$ cat src/rtl/fetch_unit.sv
// Instruction-fetch stage: PC generation, in-order imem reads, small instruction FIFO,
// registered insn/pc to decode. Define FETCH_PERF_EN to add fetch/bubble perf counters.
module fetch_unit #(
  parameter logic [31:0] RESET_PC  = 32'h0040_0000,
  parameter int unsigned BUF_DEPTH = 2
) (
  input  logic        clock,
  input  logic        reset_n,
  output logic        imem_req,
  output logic [31:0] imem_addr,
  input  logic        imem_ready,
  input  logic        imem_rvalid,
  input  logic [31:0] imem_rdata,
  input  logic        stall,
  input  logic        redirect_valid,
  input  logic [31:0] redirect_pc,
  output logic [31:0] insn,
  output logic [31:0] pc,
  output logic        enable_decode
`ifdef FETCH_PERF_EN
  ,
  output logic [31:0] perf_fetched,
  output logic [31:0] perf_bubbles
`endif
);

  localparam int unsigned PtrW = (BUF_DEPTH > 1) ? $clog2(BUF_DEPTH) : 1;
  localparam int unsigned CntW = PtrW + 1;

  typedef enum logic [1:0] {StIdle, StRun, StDrain} state_e;

  state_e          state_q, state_d;
  logic [31:0]     fetch_pc_q, fetch_pc_d;
  logic [31:0]     ret_pc_q, ret_pc_d;
  logic [CntW-1:0] outstanding_q, outstanding_d;
  logic [CntW-1:0] discard_q, discard_d;
  logic [CntW-1:0] count_q, count_d;
  logic [PtrW-1:0] rd_ptr_q, rd_ptr_d;
  logic [PtrW-1:0] wr_ptr_q, wr_ptr_d;
  logic [31:0]     buf_insn_q [BUF_DEPTH];
  logic [31:0]     buf_pc_q   [BUF_DEPTH];
  logic [31:0]     insn_q, insn_d;
  logic [31:0]     pc_q, pc_d;
  logic            valid_q, valid_d;

  logic            accept, push, pop;
  logic [CntW-1:0] inflight_after;
  logic [CntW:0]   credits_used;

  // Requests still owed to us once this cycle's response (if any) is consumed.
  assign inflight_after = outstanding_q - CntW'(imem_rvalid);
  assign credits_used   = {1'b0, outstanding_q} + {1'b0, count_q};

  assign imem_req  = (state_q == StRun) && (credits_used < (CntW + 1)'(BUF_DEPTH)) &&
                     !redirect_valid;
  assign imem_addr = fetch_pc_q;
  assign accept    = imem_req && imem_ready;
  assign push      = imem_rvalid && !redirect_valid && (discard_q == '0);
  assign pop       = !redirect_valid && !stall && (count_q != '0);

  assign insn          = insn_q;
  assign pc            = pc_q;
  assign enable_decode = valid_q;

  always_comb begin
    fetch_pc_d    = fetch_pc_q;
    ret_pc_d      = ret_pc_q;
    outstanding_d = outstanding_q;
    discard_d     = discard_q;
    count_d       = count_q;
    rd_ptr_d      = rd_ptr_q;
    wr_ptr_d      = wr_ptr_q;
    insn_d        = insn_q;
    pc_d          = pc_q;
    valid_d       = valid_q;

    if (redirect_valid) begin
      // Flush wins over stall and over any word returning this cycle.
      fetch_pc_d    = {redirect_pc[31:2], 2'b00};
      ret_pc_d      = {redirect_pc[31:2], 2'b00};
      discard_d     = inflight_after;
      outstanding_d = inflight_after;
      count_d       = '0;
      rd_ptr_d      = '0;
      wr_ptr_d      = '0;
      valid_d       = 1'b0;
    end else begin
      if (accept) fetch_pc_d = fetch_pc_q + 32'd4;
      outstanding_d = outstanding_q + CntW'(accept) - CntW'(imem_rvalid);
      if (imem_rvalid && (discard_q != '0)) discard_d = discard_q - 1'b1;
      if (push) begin
        wr_ptr_d = wr_ptr_q + 1'b1;
        ret_pc_d = ret_pc_q + 32'd4;
      end
      if (pop) begin
        rd_ptr_d = rd_ptr_q + 1'b1;
        insn_d   = buf_insn_q[rd_ptr_q];
        pc_d     = buf_pc_q[rd_ptr_q];
        valid_d  = 1'b1;
      end else if (!stall) begin
        valid_d = 1'b0;
      end
      count_d = count_q + CntW'(push) - CntW'(pop);
    end
  end

  always_comb begin
    state_d = state_q;
    unique case (state_q)
      StIdle:  state_d = StRun;
      StRun:   if (redirect_valid && (inflight_after != '0)) state_d = StDrain;
      StDrain: if (discard_d == '0) state_d = StRun;
      default: state_d = StIdle;
    endcase
  end

  always_ff @(posedge clock or negedge reset_n) begin
    if (!reset_n) begin
      state_q       <= StIdle;
      fetch_pc_q    <= RESET_PC;
      ret_pc_q      <= RESET_PC;
      outstanding_q <= '0;
      discard_q     <= '0;
      count_q       <= '0;
      rd_ptr_q      <= '0;
      wr_ptr_q      <= '0;
      insn_q        <= '0;
      pc_q          <= '0;
      valid_q       <= 1'b0;
    end else begin
      state_q       <= state_d;
      fetch_pc_q    <= fetch_pc_d;
      ret_pc_q      <= ret_pc_d;
      outstanding_q <= outstanding_d;
      discard_q     <= discard_d;
      count_q       <= count_d;
      rd_ptr_q      <= rd_ptr_d;
      wr_ptr_q      <= wr_ptr_d;
      insn_q        <= insn_d;
      pc_q          <= pc_d;
      valid_q       <= valid_d;
    end
  end

  // Storage needs no reset; occupancy is tracked by count_q.
  always_ff @(posedge clock) begin
    if (push) begin
      buf_insn_q[wr_ptr_q] <= imem_rdata;
      buf_pc_q[wr_ptr_q]   <= ret_pc_q;
    end
  end

`ifdef FETCH_PERF_EN
  always_ff @(posedge clock or negedge reset_n) begin
    if (!reset_n) begin
      perf_fetched <= '0;
      perf_bubbles <= '0;
    end else begin
      if (pop) perf_fetched <= perf_fetched + 32'd1;
      if ((state_q == StRun) && !stall && (count_q == '0)) perf_bubbles <= perf_bubbles + 32'd1;
    end
  end
`endif

`ifndef SYNTHESIS
  // Credit accounting makes this unreachable; firing means the bookkeeping broke.
  push_overflow: assert property (@(posedge clock) disable iff (!reset_n)
    !(push && (count_q == CntW'(BUF_DEPTH))));
`endif

endmodule

$ cat config.mk
export PLATFORM = asap7
export DESIGN_NAME = fetch_unit
export DESIGN_NICKNAME = d
export VERILOG_FILES = /design/src/rtl/fetch_unit.sv
export SDC_FILE = /design/constraint.sdc
export NUM_CORES = 1
export LEC_CHECK = 0
export BUFFER_PORTS_ARGS = -buffer_cell BUFx3_ASAP7_75t_R
export CORE_MARGIN = 2
export CORE_UTILIZATION = 60
export CORNER = TC
export CTS_CLUSTER_SIZE = 30
export DETAILED_ROUTE_END_ITERATION = 8
export HOLD_SLACK_MARGIN = 10.0
export PLACE_DENSITY = 0.82
export SYNTH_ARGS = -nofsm -noshare
export SYNTH_HDL_FRONTEND = slang
export SYNTH_SLANG_ARGS = --single-unit
$ cat constraint.sdc
# times in ps, capacitances in fF
create_clock -name clock -period 540 [get_ports clock]
set_clock_uncertainty 15 [all_clocks]
set_input_delay 27 -clock clock [delete_from_list [all_inputs] [get_ports clock]]
set_output_delay 27 -clock clock [all_outputs]
set_load 3 [all_outputs]
Word-level counts from Yosys, hierarchy flattened
Memories as Yosys holds them, arrays and structs flattened. A register that Yosys moved wholly into a read port is not among the register bits.
Cells that the tools add are included.
{"block": "op_classes", "n_addsub": 11, "multipliers": 0, "div_mod_pow": 0, "magnitude_cmp": 1, "n_eq_ne": 5, "shift": 0, "mux": 20, "bitwise": 1, "n_reduce_logical": 24}
{"operator": "$mux W32", "count": 4}
{"operator": "$add A32 B3 Y32 const B", "count": 2}
{"operator": "$mux W2", "count": 6}
{"operator": "$reduce_bool A2 Y1", "count": 6}
{"operator": "$logic_and A1 B1 Y1", "count": 9}
{"operator": "$mux W1", "count": 9}
{"operator": "$logic_not A2 Y1", "count": 3}
{"operator": "$pmux W2 S3", "count": 1}
{"operator": "$sub A2 B1 Y2", "count": 3}
{"operator": "$add A2 B1 Y2", "count": 2}
{"operator": "$logic_not A1 Y1", "count": 4}
{"operator": "$reduce_and A2 Y1", "count": 2}
{"operator": "$add A2 B2 Y3", "count": 1}
{"operator": "$lt A3 B2 Y1 const B", "count": 1}
{"operator": "$ne A3 B1 Y1 const B", "count": 1}
{"operator": "$add A1 B1 Y1 const B", "count": 2}
{"operator": "$eq A2 B1 Y1 const B", "count": 1}
{"operator": "$eq A2 B2 Y1 const B", "count": 1}
{"operator": "$ne A2 B1 Y1 const B", "count": 1}
{"operator": "$ne A2 B2 Y1 const B", "count": 1}
{"operator": "$sub A2 B1 Y2 const B", "count": 1}
{"operator": "$not A1 Y1", "count": 1}
{"block": "totals", "ff_bits": 75, "latch_bits": 0, "ram_bits": 128, "mem_bits_ro": 0, "input_bits": 70, "out_inout_bits": 98, "memories": 2}
{"name": "buf_insn_q", "words": 2, "word_bits": 32, "read_ports": 1, "rd_ports_with_merged_regs": 1, "write_ports": 1, "line": "40", "rtl": "logic [31:0] buf_insn_q [BUF_DEPTH];"}
{"name": "buf_pc_q", "words": 2, "word_bits": 32, "read_ports": 1, "rd_ports_with_merged_regs": 1, "write_ports": 1, "line": "41", "rtl": "logic [31:0] buf_pc_q [BUF_DEPTH];"}

Logic depth before layout (Yosys ltp)
Gate-level depths: netlist of run 1.
{"block": "depth", "depth_word": 8, "mapped_depth": 8}

Least setup slack after synthesis of run 1
Ideal clock, no wire load.
{"block": "synth_timing", "kind": "register to register", "start": "reg ret_pc_q[6]", "end": "reg ret_pc_q[26]", "arrival_ps": 299.6, "required_time_ps": 505.9, "slack_ps": 206.3, "stages_incl_launch_ff": 7, "synth_period_minus_slack_ps": 333.7, "cell_sequence": "DFFASRHQNx1 > OR4x1 > OR5x1 > BUFx3 > OR4x1 > XOR2x2 > AO21x1"}
{"block": "synth_between", "elab_chain_cells": 3}
{"element": "from (decl)", "line": "34", "rtl": "logic [31:0] ret_pc_q, ret_pc_d;"}
{"element": "from (signal assigned)", "line": "133", "rtl": "ret_pc_q <= ret_pc_d;"}
{"element": "$add A32 B3 Y32", "line": "93", "rtl": "ret_pc_d = ret_pc_q + 32'd4;"}
{"element": "$mux W32", "line": "91", "rtl": "if (push) begin"}
{"element": "$mux W32", "line": "77", "rtl": "if (redirect_valid) begin"}
No other way between the ends. The select of a mux whose other input is x is not followed.
A chain may end at the register's enable or synchronous reset.

Worst setup path after layout of run 1
{"block": "layout_timing", "start": "reg fetch_pc_q[6], in the netlist imem_addr[6]", "end": "reg fetch_pc_q[16], in the netlist imem_addr[16]"}
{"block": "layout_between", "elab_chain_cells": 3}
{"element": "from (decl)", "line": "33", "rtl": "logic [31:0] fetch_pc_q, fetch_pc_d;"}
{"element": "from (signal assigned)", "line": "132", "rtl": "fetch_pc_q <= fetch_pc_d;"}
{"element": "$add A32 B3 Y32", "line": "88", "rtl": "if (accept) fetch_pc_d = fetch_pc_q + 32'd4;"}
{"element": "$mux W32", "line": "88"}
{"element": "$mux W32", "line": "77"}
No other way between the ends. The select of a mux whose other input is x is not followed.

==> results.md, run 1 <==
* Final Net Count at 1959
* Origin of the worst setup path: imem_addr[6]
* Pint at 0.001627 W
* P_leak at 180.0 nW
* Gr usage total at 11.35%
* Syn Inst Count at 1271
* Routed length on M3 at approximately 2200 um
* Via Count at 14375
* Critical path capture point type: register
* Synth top cells by count: AO21x1 (177), INVx1 (169), DFFASRHQNx1 (133)
* Inserted Diodes at 0
* Bufs on Longest Clock Path at 3
* Clock power frac at 20.2%
* Actual slew at the worst max-slew pin at 255.6 ps
* Top cell type by total area after synthesis: DFFASRHQNx1
* H-Tree Depth at 1
* Max-Cap Viols at 0
* Critical Path AT at 452 ps
* Final Hold Viols at 0
* Share of power burned in registers at 43.7%
* Synthesized area at ~180 sq um
* Simple-gate share of the synthesized area at 18.86%
* Status: finished clean
* Clock Tree Root: BUFx4
* Antenna Nets Post-Route at 0
* Die footprint at approximately 450 sq um
* Achievable frequency at between 2000 and 3000 MHz
* GP Congestion at 0.5608
* Adder-cell area share of the yosys netlist at 0%
* Cell with the most instances after synthesis: AO21x1
* First DRT Iteration DRCs at 406
* Avg Inst Size Synth at ~0.14 sq um
* Worst r2r path cells at 6
* Seq/Total Area, Yosys at 49.28%
* Slowest Stage Delay on Critical Path at 77 ps
* Power Density at 10430 nW/um^2
* CTS Sinks at 257
* Post-synth top area share at 28.70%
* Setup total negative slack at 0 ps
* Final WL at 4460 um
* Max-slew violations at 0
* First-pass GRT wire length at approximately 6700 um
* Core footprint at 284.7 sq um
* Cells after DPL at roughly 1600
* Worst r2r src: imem_addr[6]
* Share of the clock period used by the worst path at between 70 and 80%
* Drt first pass iters at 4
* Asr flop ratio synth at between 50% and 60%
* Initial cell density of the core at roughly three fifths
* Final Non-Filler Cells at 2037
* Skew-Pair Late Insertion Delay at around 100 ps
* Crit path launch type: register
* Area delta synth->final at 30.35%
* Crit path to: imem_addr[16]
* Xor/xnor share of the synthesized area at 2.648%
* Cell row count at 62
* Critical R2R Capture: imem_addr[16]
* CTS buffer count at 30
* Post-synthesis compound-gate area fraction at 21.06%
* Die span in y at 21.11 um
* I/O pins at 168
* Largest net degree at the start of global routing at 95
* Final Setup Violations at 0
* Drt wl/cell at 2.189 um
* DR DRC count at 0
* Power Total at 0.002389 W
* Minimum clock period at 383.7 ps
* NetSw at 0.0007623 W
* Via/cell ratio at around 7
* Data required, critical path at around 600 ps
* Vias in the first global route at 12848
* Crit-path max FO at 9
* Share of cells above drive strength 1 at 43.44%
* CP Class: reg2reg
* Largest family of logic cells by synthesized area: compound AO/OA/AOI/OAI gates
* Register bit total from synthesis at approximately 260
* WHS at between 10 and 15 ps
* Worst R2R Setup Slack at 156 ps
* Main flop type after synthesis: DFFASRHQNx1
* Worst hold path class: in2reg
* Peak supply drop at 5.306 mV
* CTS clock-pin slew for the worst setup and hold paths at 17 ps
* Die Span X at around 21 um
* Post-detail-place hpwl at 2511 um
* Sw frac at 31.90%
* WL M2 at about 1400 um
* Port bufs at 161
* Cell Chain, Critical Path: OR5x1 > OR4x1 > OR3x2 > XNOR2x2 > OAI21x1 > BUFx2
* TritonCTS clock tree: built
* Post-CTS Setup Inserts at 0
* Relative slew slack at 20.13%
* GRT Residual Overflow at 0
* Post-synth cell types at 37
* Yosys Warn Count at 1
* Slowest CP cell: OR5x1
* WL M4 at 619 um
* Combinational power share at 36.1%
* Most area-consuming cells after synthesis: DFFASRHQNx1 (29%), DFFHQNx1 (21%), AO21x1 (8.8%)
* RSZ-0062 raised after global routing: no
* DR top layer: M7
-- stage by stage --
step / area, sq um / setup WS, ps / util (%)
2_1_floorplan: 181.6 / 206.3 / -
3_3_place_gp: 193.9 / 176.1 / 68.08
3_5_place_dp: 193.9 / 172.3 / 68.08
4_1_cts: 226.7 / 163.7 / 79.62
5_1_grt: 229.0 / 149.5 / 80.42
6_report: 229.0 / 156.3 / 80.42
-- flip-flops by register name, summed over array words and instances, names as in the netlist --
name and cells:
wr_ptr_q 1, buf_pc_q 60, discard_q 2, outstanding_q 2, ret_pc_q 30, imem_addr 30
buf_insn_q 64, pc 30, rd_ptr_q 1, insn 32, count_q 2, enable_decode 1
state_q 2
-- routing by layer --
| layer | up-vias | track usage (%) |
|---|---|---|
| M3 | 1244 | 24.17 |
| M5 | 3 | 3.240 |
| M7 | - | 0.05005 |
| M2 | 7602 | 24.39 |
| M4 | 202 | 3.315 |
| M6 | 2 | 0 |
| M1 | 5322 | - |
-- repair_timing --
item | 4_1_cts | 5_1_grt
resized for setup | 0 | 0
hold endpoints to repair | 235 | 126
hold buffers | 337 | 30
-- worst min-delay path by stage --
stage,cells after the start,slack [ps],to,startpoint
2_1_floorplan,0,-15,imem_addr[22],reset_n
3_3_place_gp,2,36,buf_insn_q[0][29],imem_rdata[29]
3_5_place_dp,2,36,ret_pc_q[3],redirect_pc[3]
4_1_cts,1,-47,imem_addr[30],reset_n
5_1_grt,7,10,buf_insn_q[1][17],imem_rdata[17]
6_report,6,15,imem_addr[9],imem_ready
-- cells in the final DEF (no fill, tap or decap), drive strengths merged --
cell type,synthesis,final
NOR2,48,48
OA21,34,34
AO32,9,9
NAND3,4,4
AND2,80,80
OR4,32,32
NOR3,1,1
AND4,9,9
OR2,16,16
XNOR2,17,17
TIEHI,1,133
AOI211,1,1
AO222,1,1
AOI21,36,36
OAI21,21,21
TIELO,1,4
INV,169,169
DFFASRHQN,133,133
XOR2,12,12
AND3,15,15
OA211,67,67
AO21,178,178
OR3,32,32
OAI22,1,1
DFFHQN,124,124
OR5,12,12
AND5,2,2
AO22,7,7
AO221,7,7
NAND2,111,111
BUF,90,597
-- power by group through the flow --
| stage | Combinational, W | Clock, W | Sequential [W] |
|---|---|---|---|
| 2_1_floorplan | 0.000601 | 0 | 0.00103 |
| 3_3_place_gp | 0.000751 | 0 | 0.00105 |
| 3_5_place_dp | 0.000760 | 0 | 0.00106 |
| 4_1_cts | 0.000847 | 0.000483 | 0.00104 |
| 5_1_grt | 0.000903 | 0.000503 | 0.00105 |
| 6_report | 0.000862 | 0.000484 | 0.00104 |
-- cell families after synthesis --
kind of cell    after synthesis
xor+xnor                     29
other cells                   2
buf+inv                     259
compound gates              362
flops                       257
simple gates                362
-- worst max-delay path, delay by kind of cell (launching register included) --
kind            cells  cell delay (ps)
simple gates        3              206
flops               1               70
xor+xnor            1               31
buf+inv             1               27
compound gates      1               13
-- cell type report --
cell class	count	area, sq um
Sequential cell	257	86.58
Timing Repair Buffer	541	42.33
Multi-Input combinational cell	753	74.81
Fill cell	1188	55.75
Inverter	169	7.392
Clock buffer	56	8.281
Tap cell	124	3.616
Tie cell	137	5.992
Note: power is estimated with default switching activity, not from simulation.
==> run 2, diff against run 1 <==
--- a/config.mk
+++ b/config.mk
@@ -7,12 +7,12 @@
 export LEC_CHECK = 0
 export BUFFER_PORTS_ARGS = -buffer_cell BUFx3_ASAP7_75t_R
 export CORE_MARGIN = 2
-export CORE_UTILIZATION = 60
+export CORE_UTILIZATION = 59
 export CORNER = TC
 export CTS_CLUSTER_SIZE = 30
 export DETAILED_ROUTE_END_ITERATION = 8
 export HOLD_SLACK_MARGIN = 10.0
-export PLACE_DENSITY = 0.82
+export PLACE_DENSITY = 0.81
 export SYNTH_ARGS = -nofsm -noshare
 export SYNTH_HDL_FRONTEND = slang
 export SYNTH_SLANG_ARGS = --single-unit
==> constraint.sdc (replaced) <==
# times in ps, capacitances in fF
create_clock -name clock -period 370 [get_ports clock]
set_clock_uncertainty 15 [all_clocks]
set_input_delay 18.5 -clock clock [delete_from_list [all_inputs] [get_ports clock]]
set_output_delay 18.5 -clock clock [all_outputs]
set_load 3 [all_outputs]
==> results.md, run 2 (same netlist as run 1, synthesis figures left out) <==
* Inserted Diodes at 0 (unchanged)
* Share of power burned in registers at 42.8% (was 43.7%)
* Crit path launch type: register (unchanged)
* Worst hold path class: in2reg (unchanged)
* NetSw at 0.001136 W (was 0.0007623 W)
* Vias in the first global route at 13160 (was 12848)
* Fill cell count at 1098 (was 1188)
* Clock power frac at 19.6% (was 20.2%)
* Achievable frequency at 2634 MHz (was 2606 MHz)
* Actual slew at the worst max-slew pin at 314.0 ps (was 255.6 ps)
* Most frequent cells in the layout: BUFx2 (436), BUFx3 (193), AO21x1 (176), INVx1 (169) (was BUFx2 (377), AO21x1 (176), INVx1 (169), BUFx3 (169))
* Largest net degree at the start of global routing at 121 (was 95)
* Die span in y at 21.26 um (was 21.11 um)
* Relative slew slack at 1.886% (was 20.13%)
* Critical path capture point type: register (unchanged)
* Final Setup Violations at 30 (was 0)
* Antenna Nets Post-Route at 0 (unchanged)
* Skew-Pair Late Insertion Delay at 101 ps (was 105 ps)
* Share of the clock period used by the worst path at 102.6% (was 71.05%)
* Setup total negative slack at -143.9 ps (was 0 ps)
* Power Density at 14930 nW/um^2 (was 10430 nW/um^2)
* Final WS setup at -9.722 ps (was 156.3 ps)
* CTS clock-pin slew for the worst setup and hold paths at 17 ps (about the same)
* First-pass GRT wire length at 6756 um (was 6743 um)
* CTS buffer count at 30 (unchanged)
* Multi-input gate area at 74.82 sq um (was 74.81 sq um)
* Pint at 0.002395 W (was 0.001627 W)
* Bufs on Longest Clock Path at 3 (unchanged)
* Share of cells above drive strength 1 at 46.00% (was 43.44%)
* Combinational power share at 37.6% (was 36.1%)
* Power Total at 0.003531 W (was 0.002389 W)
* Final Hold Viols at 0 (unchanged)
* Cell row count at 63 (was 62)
* Critical Path AT at 444 ps (was 452 ps)
* Die Span X at 21.26 um (was 21.11 um)
* Port bufs at 161 (unchanged)
* Fin util at 80.98% (was 80.42%)
* GRT Residual Overflow at 0 (unchanged)
* Initial cell density of the core at 60.14% (was 61.69%)
* Die footprint at 451.8 sq um (was 445.7 sq um)
* Drt first pass iters at 5 (was 4)
* Area delta synth->final at 34.65% (was 30.35%)
* CP Class: reg2reg (unchanged)
* Number of flip-flops in the largest register at 64 (unchanged)
* First DRT Iteration DRCs at 435 (was 406)
* Minimum clock period at 379.7 ps (was 383.7 ps)
* Via/cell ratio at 7.065 (was 7.057)
* Crit-path max FO at 120 (was 9)
* Peak supply drop at 8.389 mV (was 5.306 mV)
* Drt wl/cell at 2.217 um (was 2.189 um)
* Status: finished, violations left (was finished clean)
* Clock Tree Root: BUFx4 (unchanged)
* H-Tree Depth at 1 (unchanged)
* Violated checks: negative setup slack
* FF/Latch Area at 86.58 sq um (unchanged)
* Data required, critical path at 434 ps (was 609 ps)
* CTS Sinks at 257 (unchanged)
* Gr usage total at 11.13% (was 11.35%)
* Via Count at 15035 (was 14375)
* I/O pins at 168 (unchanged)
* DR DRC count at 0 (unchanged)
* Post-detail-place hpwl at 2604 um (was 2511 um)
* P_leak at 189.8 nW (was 180.0 nW)
* Core footprint at 292.1 sq um (was 284.7 sq um)
* TritonCTS clock tree: built (unchanged)
* Largest Register: buf_insn_q (unchanged)
* Max-Cap Viols at 0 (unchanged)
* Commonest non-fill, non-tap cell in the layout: BUFx2 (unchanged)
* GP Congestion at 0.5505 (was 0.5608)
* Sw frac at 32.16% (was 31.90%)
* Final WL at 4718 um (was 4460 um)
* Max-slew violations at 0 (unchanged)
* Final Net Count at 2048 (was 1959)
==> run 2: cell types whose count changed in the layout (fill, tap and decap cells not counted), sizes merged <==
cell and change:
BUF +89
==> run 2: critical path, cell delays in order, from the launching register on <==
cell         delay (ps)
DFFASRHQNx1          90
BUFx24               48
NAND2x1              58
OA211x2              34
AO21x1               19
==> run 2: worst paths after layout <==
kind                                startpoint              to  slack (ps)  depth (start not counted)
worst max-delay path                  rd_ptr_q         insn[3]         -10                          4
min in group asynchronous              reset_n        insn[31]          24                          8
worst min register to register  buf_pc_q[0][7]  buf_pc_q[0][7]          39                          1
max in group asynchronous              reset_n          pc[29]         226                          9
worst max register to register        rd_ptr_q         insn[3]         -10                          4
worst min-delay path            redirect_pc[9]     ret_pc_q[9]          15                          8
==> run 2: cell type report <==
cell class                      count  area share [%]
Multi-Input combinational cell    753           31.63
Inverter                          169           3.125
Sequential cell                   257           36.60
Tie cell                          137           2.533
Timing Repair Buffer              630           21.12
Tap cell                          126           1.553
Clock buffer                       56           3.433
==> run 2: power by group through the flow <==
stage | Combinational (W) | Clock (W) | Sequential [W]
finish | 0.00133 | 0.000692 | 0.00151
global route | 0.00139 | 0.000719 | 0.00152
CTS | 0.00127 | 0.000689 | 0.00151
detailed placement | 0.00115 | 0 | 0.00153
global placement | 0.00113 | 0 | 0.00152
floorplan | 0.000877 | 0 | 0.00151
==> run 2: timing repair <==
action,4_1_cts,5_1_grt
setup endpoints to repair,0,2
setup buffers,0,2
endpoints found under the hold margin,289,48
hold buffers,341,84
==> run 2: metrics by stage <==
stage / hold slack, ps / area [sq um] / worst slack [ps] / instances
after floorplan: -23.17 / 181.6 / 36.34 / 1406
after global placement: 27.98 / 197.2 / 24.10 / 1645
after detailed placement: 28.01 / 197.2 / 17.79 / 1645
after CTS: -62.77 / 230.2 / 4.032 / 2042
after global routing: 12.45 / 236.5 / -2.770 / 2128
final: 14.74 / 236.5 / -9.722 / 2128
==> run 2: metal layers <==
metal | part of all wire (%) | routed length, um | global-route usage, % | vias up
M1 | - | - | - | 5500
M2 | 31 | 1478 | 24.94 | 7946
M3 | 50 | 2369 | 23.17 | 1400
M4 | 15 | 712 | 3.815 | 189
M5 | 3.3 | 158 | 2.209 | 0
M6 | 0 | 0 | 0 | 0
M7 | 0 | 0 | 0 | -
==> run 3, diff against run 2 <==
--- a/config.mk
+++ b/config.mk
@@ -7,12 +7,12 @@
 export LEC_CHECK = 0
 export BUFFER_PORTS_ARGS = -buffer_cell BUFx3_ASAP7_75t_R
 export CORE_MARGIN = 2
-export CORE_UTILIZATION = 59
+export CORE_UTILIZATION = 40
 export CORNER = TC
 export CTS_CLUSTER_SIZE = 30
 export DETAILED_ROUTE_END_ITERATION = 8
 export HOLD_SLACK_MARGIN = 10.0
-export PLACE_DENSITY = 0.81
+export PLACE_DENSITY = 0.59
 export SYNTH_ARGS = -nofsm -noshare
 export SYNTH_HDL_FRONTEND = slang
 export SYNTH_SLANG_ARGS = --single-unit
==> results.md, run 3 (same netlist as run 1, synthesis figures left out) <==
* Cells after DPL at 1676 (was 1645)
* Power Density at 14810 nW/um^2 (was 14930 nW/um^2)
* Area delta synth->final at 34.74% (was 34.65%)
* GP Congestion at 0.5238 (was 0.5505)
* First-pass GRT wire length at 6574 um (was 6756 um)
* Skew-Pair Late Insertion Delay at 97 ps (was 101 ps)
* Initial cell density of the core at 40.43% (was 60.14%)
* Setup total negative slack at 0 ps (was -143.9 ps)
* Most frequent cells in the layout: BUFx2 (417), BUFx3 (195), AO21x1 (176), INVx1 (169) (was BUFx2 (436), BUFx3 (193), AO21x1 (176), INVx1 (169))
* Post-detail-place hpwl at 2648 um (was 2604 um)
* Origin of the worst setup path: imem_addr[6] (was rd_ptr_q)
* Die footprint at 622.8 sq um (was 451.8 sq um)
* Gr usage total at 8.031% (was 11.13%)
* Die Span X at 24.96 um (was 21.26 um)
* Worst path depth at 5 (was 4)
* Worst hold path class: in2reg (unchanged)
* Share of cells above drive strength 1 at 45.68% (was 46.00%)
* Final Non-Filler Cells at 2146 (was 2128)
* CTS Sinks at 257 (unchanged)
* Data required, critical path at 431 ps (was 434 ps)
* Post-CTS Setup Inserts at 0 (unchanged)
* I/O pins at 168 (unchanged)
* Achievable frequency at 2817 MHz (was 2634 MHz)
* CP Class: reg2reg (unchanged)
* Largest net degree at the start of global routing at 94 (was 121)
* P_leak at 188.7 nW (was 189.8 nW)
* Via/cell ratio at 6.438 (was 7.065)
* Final Setup Violations at 0 (was 30)
* DP Worst Slack at 22.67 ps (was 17.79 ps)
* Family with the most delay on the worst path: simple AND/OR/NAND/NOR gates (was flip-flops)
* Number of flip-flops in the largest register at 64 (unchanged)
* Drt first pass iters at 4 (was 5)
* DR DRC count at 0 (unchanged)
* Worst R2R Setup Slack at 15 ps (was -10 ps)
* Core footprint at 434.5 sq um (was 292.1 sq um)
* Minimum clock period at 355.0 ps (was 379.7 ps)
* Peak supply drop at 5.925 mV (was 8.389 mV)
* Actual slew at the worst max-slew pin at 179.8 ps (was 314.0 ps)
* CTS clock-pin slew for the worst setup and hold paths at 15 ps (was 17 ps)
* Buf/Inv on CP at 0 (was 1)
* Critical path capture point type: register (unchanged)
* Critical R2R Capture: imem_addr[29] (was insn[3])
* Hold-fix buffers at CTS at 351 (was 341)
* H-Tree Depth at 2 (was 1)
* Antenna Nets Post-Route at 0 (unchanged)
* Cell row count at 77 (was 63)
* Max-slew violations at 0 (unchanged)
* First DRT Iteration DRCs at 320 (was 435)
* Critical Path AT at 416 ps (was 444 ps)
* Crit path to: imem_addr[29] (was insn[3])
* Cell Chain, Critical Path: OR5x1 > OR4x1 > NOR2x1 > AND5x1 > AO221x1 (was BUFx24 > NAND2x1 > OA211x2 > AO21x1)
* Worst r2r path cells at 5 (was 4)
* Status: finished clean (was finished, violations left)
* Share of the clock period used by the worst path at 95.94% (was 102.6%)
* GRT Residual Overflow at 0 (unchanged)
* Bufs on Longest Clock Path at 3 (unchanged)
* Via Count at 13816 (was 15035)
* Worst r2r src: imem_addr[6] (was rd_ptr_q)
* Slowest CP cell: DFFASRHQNx1 (unchanged)
* Max-Cap Viols at 0 (unchanged)
* Final WL at 4226 um (was 4718 um)
* Final WS setup at 15.02 ps (was -9.722 ps)
* Port bufs at 161 (unchanged)
* RSZ-0062 raised after global routing: no
* Crit path launch type: register (unchanged)
* Inserted Diodes at 0 (unchanged)
* Largest Register: buf_insn_q (unchanged)
* WHS at 15.00 ps (was 14.74 ps)
* Final Hold Viols at 0 (unchanged)
* Vias in the first global route at 12780 (was 13160)
* Final Net Count at 2037 (was 2048)
* Clock Tree Root: BUFx4 (unchanged)
* Die span in y at 24.96 um (was 21.26 um)
* Slowest Stage Delay on Critical Path at 70 ps (was 90 ps)
* Commonest non-fill, non-tap cell in the layout: BUFx2 (unchanged)
* Hold Path Stages at 8 (unchanged)
* Fin util at 54.48% (was 80.98%)
* CTS buffer count at 34 (was 30)
* TritonCTS clock tree: built (unchanged)
* Fill cell count at 2301 (was 1098)
* Drt wl/cell at 1.969 um (was 2.217 um)
* Relative slew slack at 43.81% (was 1.886%)
* Crit-path max FO at 7 (was 120)
[run 3: cell count changes in the layout (fill, tap and decap cells not counted), moves of 2 or more]
cell    before  now
BUFx2      436  417
BUFx4        4    9
BUFx3      193  195
BUFx4f       9   11
BUFx6f      10    8
BUFx8       31   33
[run 3: worst min path at each step]
stage                     slack [ps]       startpoint                 to
after detailed placement          28    imem_rdata[6]   buf_insn_q[0][6]
final                             15  redirect_pc[21]      imem_addr[21]
after global placement            28   imem_rdata[31]  buf_insn_q[0][31]
after floorplan                  -23          reset_n      imem_addr[22]
after global routing               9   redirect_pc[9]        ret_pc_q[9]
after CTS                        -60  redirect_pc[31]       ret_pc_q[31]
[run 3: tightest hold or removal path, stage by stage]
cell     delay, ps
BUFx2           15
BUFx2           17
BUFx2           17
BUFx3           16
BUFx2           20
INVx1           10
OAI22x1          8
AO21x1          18
[run 3: area by class of cell]
cell class,count,area (sq um),share of cell area (%)
flip-flops and latches,257,86.58,36.58
multi-input cells,753,74.81,31.60
repair buffers,615,48.89,20.65
clock buffers,61,8.558,3.616
inverters,169,7.392,3.123
tie cells,137,5.992,2.532
well taps,154,4.491,1.897
[run 3: where the power goes]
group	internal [W]	switching, W
logic	0.000665	0.000626
registers	0.00132	0.000173
clock network	0.000418	0.000300
total	0.00241	0.00110
[run 3: routing by layer]
metal | routed length, um | up-vias | part of all wire [%] | GRT usage (%)
M1 | - | 5479 | - | -
M2 | 1666 | 7547 | 39 | 18.55
M3 | 1978 | 687 | 47 | 15.95
M4 | 465 | 103 | 11 | 3.208
M5 | 115 | 0 | 2.7 | 1.575
M6 | 0 | 0 | 0 | 0
M7 | 0 | - | 0 | 0
[run 3: metrics by stage]
stage | cell area (sq um) | power (W)
2_1_floorplan | 181.6 | 0.002383
3_3_place_gp | 198.2 | 0.002670
3_5_place_dp | 198.2 | 0.002681
4_1_cts | 232.5 | 0.003515
5_1_grt | 236.7 | 0.003641
6_report | 236.7 | 0.003505
